**config.mk**
```make
export PLATFORM = ihp-sg13g2
export DESIGN_NAME = pad_scheduler
export DESIGN_NICKNAME = d
export VERILOG_FILES = /design/src/rtl/pad_scheduler.sv
export SDC_FILE = /design/constraint.sdc
export NUM_CORES = 1
export LEC_CHECK = 0
export ABC_AREA = 1
export BUFFER_PORTS_ARGS = -buffer_cell sg13g2_buf_2
export CAP_MARGIN = 30
export CORE_ASPECT_RATIO = 1.1
export CORE_MARGIN = 20
export CORE_UTILIZATION = 50
export CTS_BUF_LIST = sg13g2_buf_16
export DETAILED_ROUTE_END_ITERATION = 8
export PLACE_DENSITY = 0.74
export RECOVER_POWER = 100
export SLEW_MARGIN = 20
export SYNTH_ARGS = -nofsm -noshare
export SYNTH_HDL_FRONTEND = slang
export SYNTH_SLANG_ARGS = --single-unit
```
**constraint.sdc**
```tcl
create_clock -name clk -period 2.33 [get_ports clk]
set_input_delay 0.699 -clock clk [delete_from_list [all_inputs] [get_ports clk]]
set_output_delay 0.699 -clock clk [all_outputs]
set_load 0.01 [all_outputs]
```
**src/rtl/pad_scheduler.sv**
```systemverilog
// Frame-synchronous drum pad controller: shadowed pad positions committed on vsync rise,
// per-pad hit flash, fixed-priority pixel arbitration. Flash logic built only with PAD_SCHED_FLASH_EN.
module pad_scheduler #(
  parameter int          NUM_PADS     = 4,
  parameter int          WIDTH        = 64,
  parameter int          HEIGHT       = 64,
  parameter logic [23:0] BASE_COLOR   = 24'h00_80_FF,
  parameter logic [23:0] FLASH_COLOR  = 24'hFF_FF_FF,
  parameter int          FLASH_FRAMES = 8
) (
  input  logic                clk,
  input  logic                rst_n,
  input  logic [10:0]         hcount,
  input  logic [9:0]          vcount,
  input  logic                vsync,
  input  logic [NUM_PADS-1:0] hit,
  input  logic                upd_valid,
  output logic                upd_ready,
  input  logic [2:0]          upd_id,
  input  logic [10:0]         upd_x,
  input  logic [9:0]          upd_y,
  output logic [23:0]         pixel,
  output logic [NUM_PADS-1:0] flash_active,
  output logic                frame_start
);

  logic                vsync_q;
  logic                commit;
  logic [10:0]         shadow_x [NUM_PADS];
  logic [9:0]          shadow_y [NUM_PADS];
  logic [10:0]         act_x    [NUM_PADS];
  logic [9:0]          act_y    [NUM_PADS];
  logic [NUM_PADS-1:0] in_pad;
  logic [23:0]         pix_next;

  assign commit    = vsync & ~vsync_q;
  assign upd_ready = ~commit;

  // vsync_q resets high so a vsync already high at reset release is not a commit
  always_ff @(posedge clk or negedge rst_n) begin
    if (!rst_n) begin
      vsync_q     <= 1'b1;
      frame_start <= 1'b0;
    end else begin
      vsync_q     <= vsync;
      frame_start <= commit;
    end
  end

  always_ff @(posedge clk or negedge rst_n) begin
    if (!rst_n) begin
      for (int i = 0; i < NUM_PADS; i++) begin
        shadow_x[i] <= 11'(64 + 256 * i);
        shadow_y[i] <= 10'd600;
        act_x[i]    <= 11'(64 + 256 * i);
        act_y[i]    <= 10'd600;
      end
    end else begin
      // ids beyond NUM_PADS match no slot and are silently dropped
      if (upd_valid && upd_ready) begin
        for (int i = 0; i < NUM_PADS; i++) begin
          if (upd_id == 3'(i)) begin
            shadow_x[i] <= upd_x;
            shadow_y[i] <= upd_y;
          end
        end
      end
      if (commit) begin
        for (int i = 0; i < NUM_PADS; i++) begin
          act_x[i] <= shadow_x[i];
          act_y[i] <= shadow_y[i];
        end
      end
    end
  end

  for (genvar g = 0; g < NUM_PADS; g++) begin : g_hit
    logic [11:0] x_end;
    logic [10:0] y_end;
    assign x_end = {1'b0, act_x[g]} + 12'(WIDTH);
    assign y_end = {1'b0, act_y[g]} + 11'(HEIGHT);
    assign in_pad[g] = (hcount >= act_x[g]) && ({1'b0, hcount} < x_end) &&
                       (vcount >= act_y[g]) && ({1'b0, vcount} < y_end);
  end

  // scan from highest index down so the lowest covering pad is written last
  always_comb begin
    pix_next = '0;
    for (int i = NUM_PADS - 1; i >= 0; i--) begin
      if (in_pad[i]) pix_next = flash_active[i] ? FLASH_COLOR : BASE_COLOR;
    end
  end

  always_ff @(posedge clk or negedge rst_n) begin
    if (!rst_n) pixel <= '0;
    else        pixel <= pix_next;
  end

`ifdef PAD_SCHED_FLASH_EN
  // state | meaning
  // IDLE  | cnt == 0, pad drawn in BASE_COLOR
  // FLASH | cnt > 0, counts down one per commit, pad drawn in FLASH_COLOR
  typedef enum logic {IDLE, FLASH} flash_state_t;

  for (genvar g = 0; g < NUM_PADS; g++) begin : g_flash
    flash_state_t state;
    logic [7:0]   cnt;
    logic         active_q;

    always_ff @(posedge clk or negedge rst_n) begin
      if (!rst_n) begin
        state    <= IDLE;
        cnt      <= '0;
        active_q <= 1'b0;
      end else if (hit[g]) begin
        state    <= FLASH;
        cnt      <= 8'(FLASH_FRAMES);
        active_q <= 1'b1;
      end else if (commit && state == FLASH) begin
        cnt <= cnt - 8'd1;
        if (cnt == 8'd1) begin
          state    <= IDLE;
          active_q <= 1'b0;
        end
      end
    end

    assign flash_active[g] = active_q;
  end
`else
  logic unused_flash;
  assign unused_flash = ^{hit, 8'(FLASH_FRAMES)};
  assign flash_active = '0;
`endif

endmodule

```
==> results of run 1 <==
stage by stage:
step	utilization [%]	hold WS [ns]	cell area (µm²)
3_3_place_gp	53.20	0.2770	17030
3_5_place_dp	53.20	0.2819	17030
6_report	60.11	0.2848	19240
4_1_cts	60.33	0.2886	19310
5_1_grt	60.11	0.2888	19240
2_1_floorplan	-	0.2676	16600
logic make-up (layout without fill, tap and decap cells):
| logic type | count (synthesis) | in the layout | share of synthesized area, % |
|---|---|---|---|
| simple gates | 455 | 455 | 21.59 |
| compound gates | 214 | 214 | 12.45 |
| buf+inv | 186 | 313 | 8.747 |
| flops | 171 | 171 | 50.86 |
| mux | 38 | 38 | 4.186 |
| xor+xnor | 24 | 24 | 2.115 |
| other cells | 1 | 19 | 0.04407 |
sequential cells by signal, indices dropped and copies added (netlist names):
signal / count
act_x: 44
act_y: 40
frame_start: 1
pixel: 1
shadow_x: 44
shadow_y: 40
vsync_q: 1
how the worst min path moves through the flow:
stage	from	endpoint	cells after the start	slack (ns)
finish	shadow_y[31]$_DFFE_PN0P_	shadow_y[31]$_DFFE_PN0P_	2	0.28
global route	shadow_x[0]$_DFFE_PN0P_	act_x[0]$_DFFE_PN0P_	1	0.29
CTS	shadow_y[31]$_DFFE_PN0P_	shadow_y[31]$_DFFE_PN0P_	2	0.29
detailed placement	shadow_y[31]$_DFFE_PN0P_	shadow_y[31]$_DFFE_PN0P_	2	0.28
global placement	shadow_y[1]$_DFFE_PN0P_	shadow_y[1]$_DFFE_PN0P_	2	0.28
floorplan	shadow_x[0]$_DFFE_PN0P_	shadow_x[0]$_DFFE_PN0P_	2	0.27
critical path, stage by stage:
cell,delay [ns]
buf_1,0.06
nand2_1,0.13
inv_1,0.07
nor2b_1,0.14
nand3_1,0.39
buf_1,0.16
buf_1,0.16
o21ai_1,0.15
cells in the mapped netlist (8+ instances only):
| cell type | instances | area, µm² |
|---|---|---|
| nor2_1 | 116 | 841.9 |
| mux2_1 | 38 | 689.5 |
| nand2_1 | 247 | 1793 |
| nand2_2 | 16 | 174.2 |
| buf_2 | 21 | 190.5 |
| nand3_1 | 16 | 145.2 |
| inv_2 | 13 | 94.35 |
| a22oi_1 | 35 | 379.7 |
| nand2b_1 | 17 | 154.2 |
| nor2_2 | 8 | 87.09 |
| buf_1 | 46 | 333.8 |
| xnor2_1 | 14 | 203.2 |
| o21ai_1 | 103 | 934.4 |
| xor2_1 | 10 | 145.2 |
| nor3_1 | 8 | 72.58 |
| dfrbpq_1 | 171 | 8377 |
| a21oi_1 | 67 | 607.8 |
| nor2b_1 | 11 | 99.79 |
| inv_1 | 85 | 462.7 |
area by class of cell:
cell class | count | share of cell area (%)
Timing Repair Buffer | 147 | 5.969
Sequential cell | 171 | 43.54
Tie cell | 19 | 0.7167
Clock inverter | 11 | 0.3112
Clock buffer | 49 | 11.55
Multi-Input combinational cell | 731 | 34.52
Inverter | 106 | 3.386
layer usage:
metal	wire length (µm)	global-route usage, %	part of all wire (%)
Metal3	12420	12.31	41
Metal4	862	0.08283	2.9
Metal2	16900	22.13	56
Metal5	27	0	0.089
power by group:
group          internal [mW]  switching, mW  total (mW)
sequential              4.77          0.295        5.07
clock                   3.06           1.11        4.17
combinational          0.580          0.740        1.32
==> summary.md, run 1 <==
| Metric | Value |
|---|---|
| Cell Area, Synth | `approximately 16,000 µm²` |
| Max_slew headroom | `83.68%` |
| Core Region | `32,010 µm²` |
| Fin. max-slew vios | `0` |
| Max Cap Viol | `0` |
| CP Data Arrival Time | `~2.0 ns` |
| Leakage | `approximately 950 nW` |
| Final Wtd Congestion | `0.5099` |
| Site row count | `49` |
| Min-delay worst type | `reg2reg` |
| Design Power | `10.56 mW` |
| # placed instances | `around 1.2k` |
| Clock Skew | `~0.011 ns` |
| Worst Max-Slew Pin Slew | `0.4092 ns` |
| Register bit count reported by yosys | `between 150 and 200` |
| Cell Count, Final, Fillers Out | `roughly 1.2k` |
| Commonest non-fill, non-tap cells in the layout | `247 x nand2_1, 171 x dfrbpq_1, 116 x nor2_1, 103 x o21ai_1, 102 x buf_1` |
| Tcrit/Tclk final | `78.10%` |
| IO Port Bufs | `59` |
| CP endpoint kind | `flop` |
| Worst reg-to-reg path cell count | `7` |
| HPWL after detailed placement | `22.06 mm` |
| Clock sink total | `~170` |
| # hold bufs at CTS | `0` |
| Number of global-route vias before repair | `7,419` |
| WL/cell | `approximately 24 µm` |
| Sequential share of the synthesized area | `around 51%` |
| Violated checks | `max-fanout violations` |
| Tapcells inserted | `0` |
| Hold Vio Cnt, Final | `0` |
| Max frequency | `549.5 MHz` |
| Gate Count Post-Synth | `1,089` |
| FF+latch area | `about 8400 µm²` |
| CP Class | `in2reg` |
| P per Cell Area | `~550 nW/µm²` |
| Critical Path End | `shadow_y[37]$_DFFE_PN0P_` |
| Diodes inserted | `0` |
| WP data required | `approximately 2.5 ns` |
| Final setup violation count | `0` |
| Routed WL | `between 30 and 40 mm` |
| Worst IR Drop VDD | `~0.011 V` |
| Largest net degree at the start of global routing | `17` |
| Vias/cell | `5.952` |
| Share of layout cells above drive strength 1 | `11.91%` |
| CTS Buffer Depth | `3` |
| TritonRoute pass-1 iters | `4` |
| CTS buffer count | `49` |
| Antenna violations before repair | `0` |
| CTS Root Buffer Type | `buf_16` |
| Commonest non-fill, non-tap cell in the layout | `nand2_1` |
| Crit path max fanout | `8` |
| Setup bufs post-CTS | `0` |
| CTS tree | `done` |
| Worst reg-to-reg setup slack | `roughly 0.84 ns` |
| Distinct cells, synth | `32` |
| Worst Slack Setup Final | `approximately 0.5 ns` |
| Final #Nets | `about 1.3k` |
| DRT iter0 DRCs | `420` |
| Die height | `~230 µm` |
| Syn Area/Cell | `15.12 µm²` |
| Synth Flop Type | `dfrbpq_1` |
| Minimum clock period | `between 1.5 and 2 ns` |
| GRT overflow | `0` |
| Yosys warning total | `1` |
| Reg2reg end | `shadow_y[37]$_DFFE_PN0P_` |
| Worst-Skew Late Latency | `a little under 0.3 ns` |
| Pre-CTS WS | `0.3356 ns` |
| # DRC | `0` |
| Multi-input gate area | `between 6000 and 7000 µm²` |
| Number of H-tree levels | `5` |
| Area growth, synth to finish | `16.81%` |
| Overall Global Routing Usage | `8.331%` |
| Antenna Violating Nets Remaining | `0` |
| Max-fanout violation count | `1` |
| R2r startpoint | `vsync_q$_DFF_PN1_` |
| # IOs | `83` |
| Worst-path clk slew | `approximately 0.020 ns` |
| Die Span X | `~210 µm` |
| RSZ-0062 raised after global routing | `no` |
| Fillers | `roughly 1.6k` |
| Setup crit start | `vsync` |
| TNS Setup | `0 ns` |
| Starting density of the core | `between 50% and 60%` |
| DIE AREA | `about 49,000 µm²` |
| Cts repair resizes | `0` |
| Vias | `around 7.3k` |
| Global-route wire length before repair | `47.97 mm` |
| Startpoint types | `primary input` |
| Status | `finished with violations` |
No activity file was read; power rests on OpenSTA's default activity.
==> inputs of run 2 (changes only) <==
- PLACE_DENSITY: 0.74 -> 0.76
- clock period: 2.33 -> 1.5 ns (I/O delays scaled with it)
==> summary.md, run 2 (synthesis results as in run 1) <==
| Metric | Value |
|---|---|
| Multi-input gate area | `~6600 µm²` |
| Number of global-route vias before repair | `7,430` |
| Clock sink total | `between 150 and 200` |
| FF+latch area | `approximately 8400 µm²` |
| Max Cap Viol | `0` |
| Routed WL | `a little over 30 mm` |
| CTS tree | `done` |
| Max_slew headroom | `between 80% and 90%` |
| DIE AREA | `a little under 50,000 µm²` |
| Final Wtd Congestion | `approximately 0.5` |
| Core Region | `between 30,000 and 40,000 µm²` |
| Final setup violation count | `0` |
| Crit path max fanout | `6` |
| WHS Endpoint | `shadow_y[5]$_DFFE_PN0P_` |
| Cell Count, Final, Fillers Out | `between 1k and 1.5k` |
| Hold Vio Cnt, Final | `0` |
| CP Class | `in2out` |
| Final #Nets | `between 1k and 1.5k` |
| Worst-Skew Late Latency | `0.29 ns` |
| Status | `finished with violations` |
| P per Cell Area | `about 840 nW/µm²` |
| Worst reg-to-reg setup slack | `approximately 0.21 ns` |
| # placed instances | `~1.2k` |
| Max frequency | `just over 700 MHz` |
| Tapcells inserted | `0` |
| Design Power | `16.45 mW` |
| Tcrit/Tclk final | `92.51%` |
| Antenna Violating Nets Remaining | `0` |
| IO Port Bufs | `59` |
| Vias/cell | `5.853` |
| RSZ-0062 raised after global routing | `no` |
| Min-delay src | `shadow_y[5]$_DFFE_PN0P_` |
| CP Data Arrival Time | `0.94 ns` |
| Share of layout cells above drive strength 1 | `11.83%` |
| CTS buffer count | `49` |
| HPWL after detailed placement | `approximately 23 mm` |
| TritonRoute pass-1 iters | `4` |
| Antenna violations before repair | `0` |
| Reg2reg end | `act_y[32]$_DFFE_PN0P_` |
| Leakage | `around 930 nW` |
| Min-delay worst type | `reg2reg` |
| Die Span X | `between 200 and 250 µm` |
| Largest net degree at the start of global routing | `17` |
| CP endpoint kind | `output port` |
| DRT iter0 DRCs | `between 300 and 400` |
| Final instance area | `approximately 19,000 µm²` |
| Worst IR Drop VDD | `between 0.04 and 0.05 V` |
| WP data required | `between 1 and 1.5 ns` |
| Commonest non-fill, non-tap cells in the layout | `247 x nand2_1, 171 x dfrbpq_1, 133 x buf_1, 116 x nor2_1, 103 x o21ai_1` |
| Worst reg-to-reg path cell count | `5` |
| Starting density of the core | `51.46%` |
| Regs by FF count | `act_x (44), shadow_x (44)` |
| Area growth, synth to finish | `18.34%` |
| WL/cell | `23.88 µm` |
| Number of H-tree levels | `5` |
| Fin. max-slew vios | `0` |
| Worst-path clk slew | `approximately 0.02 ns` |
| Fillers | `roughly 1.6k` |
| # IOs | `between 80 and 90` |
| Commonest non-fill, non-tap cell in the layout | `nand2_1` |
| CTS Buffer Depth | `3` |
| CTS Root Buffer Type | `buf_16` |
| Violated checks | `max-fanout violations` |
| Site row count | `49` |
| Clock Skew | `between 0.007 and 0.008 ns` |
| Worst Max-Slew Pin Slew | `about 0.26 ns` |
| Setup bufs post-CTS | `0` |
| Pre-CTS WS | `-0.08478 ns` |
| Startpoint types | `primary input` |
| # DRC | `0` |
| Overall Global Routing Usage | `around 8.5%` |
| Worst Slack Setup Final | `about 0.11 ns` |
| GRT overflow | `0` |
| Placed cell area | `roughly 17,000 µm²` |
| Hold-critical path depth | `2` |
| Cts repair resizes | `0` |
| Max-fanout violation count | `1` |
| Global-route wire length before repair | `between 40 and 50 mm` |
| Vias | `7,422` |
| # hold bufs at CTS | `0` |
| Finished Core Util | `about three fifths` |
| R2r startpoint | `vsync_q$_DFF_PN1_` |
| Die height | `230.4 µm` |
| Minimum clock period | `1.388 ns` |
| Diodes inserted | `0` |
run 2: changes by cell type in the layout (fill, tap and decap cells not counted):
cell	before	now
buf_1	102	133
buf_2	45	48
run 2: layout make-up:
type                       instances  share of cell area [%]
clock buffer                      49                   11.40
multi-input combinational        731                   34.08
tie                               19                  0.7074
inverter                         106                   3.342
timing repair buffer             181                   7.186
clock inverter                    11                  0.3072
sequential                       171                   42.98
run 2: power by group:
group | internal [mW] | switching, mW
registers | 7.41 | 0.454
clock network | 4.75 | 1.74
logic | 0.916 | 1.17
total | 13.1 | 3.37
run 2: metrics by stage:
step | TNS [ns] | hold WS (ns)
floorplan | 0 | 0.2676
global placement | -0.08466 | 0.2769
detailed placement | -0.08478 | 0.2796
CTS | 0 | 0.2649
global route | 0 | 0.2713
finish | 0 | 0.2847
run 2: worst max-delay path, stage by stage:
cell and delay [ns]:
buf_1 0.06, nand2_1 0.05, buf_1 0.22, buf_1 0.15
run 2: per-layer routing:
| metal | vias up | global-route usage (%) | routed length, µm |
|---|---|---|---|
| Metal1 | 3968 | - | - |
| Metal2 | 3263 | 22.86 | 16940 |
| Metal3 | 191 | 12.15 | 12290 |
| Metal4 | 0 | 0.1104 | 1061 |
| Metal5 | - | 0 | 0 |
run 2: how the worst max path moves through the flow:
stage	start	end	slack, ns	depth (start not counted)
4_1_cts	vsync	upd_ready	0.18	4
2_1_floorplan	hcount[7]	pixel[7]$_DFF_PN0_	0.17	12
6_report	vsync	upd_ready	0.11	4
3_3_place_gp	hcount[0]	pixel[7]$_DFF_PN0_	-0.08	16
3_5_place_dp	hcount[0]	pixel[7]$_DFF_PN0_	-0.08	15
5_1_grt	act_x[22]$_DFFE_PN0P_	pixel[7]$_DFF_PN0_	0.02	16
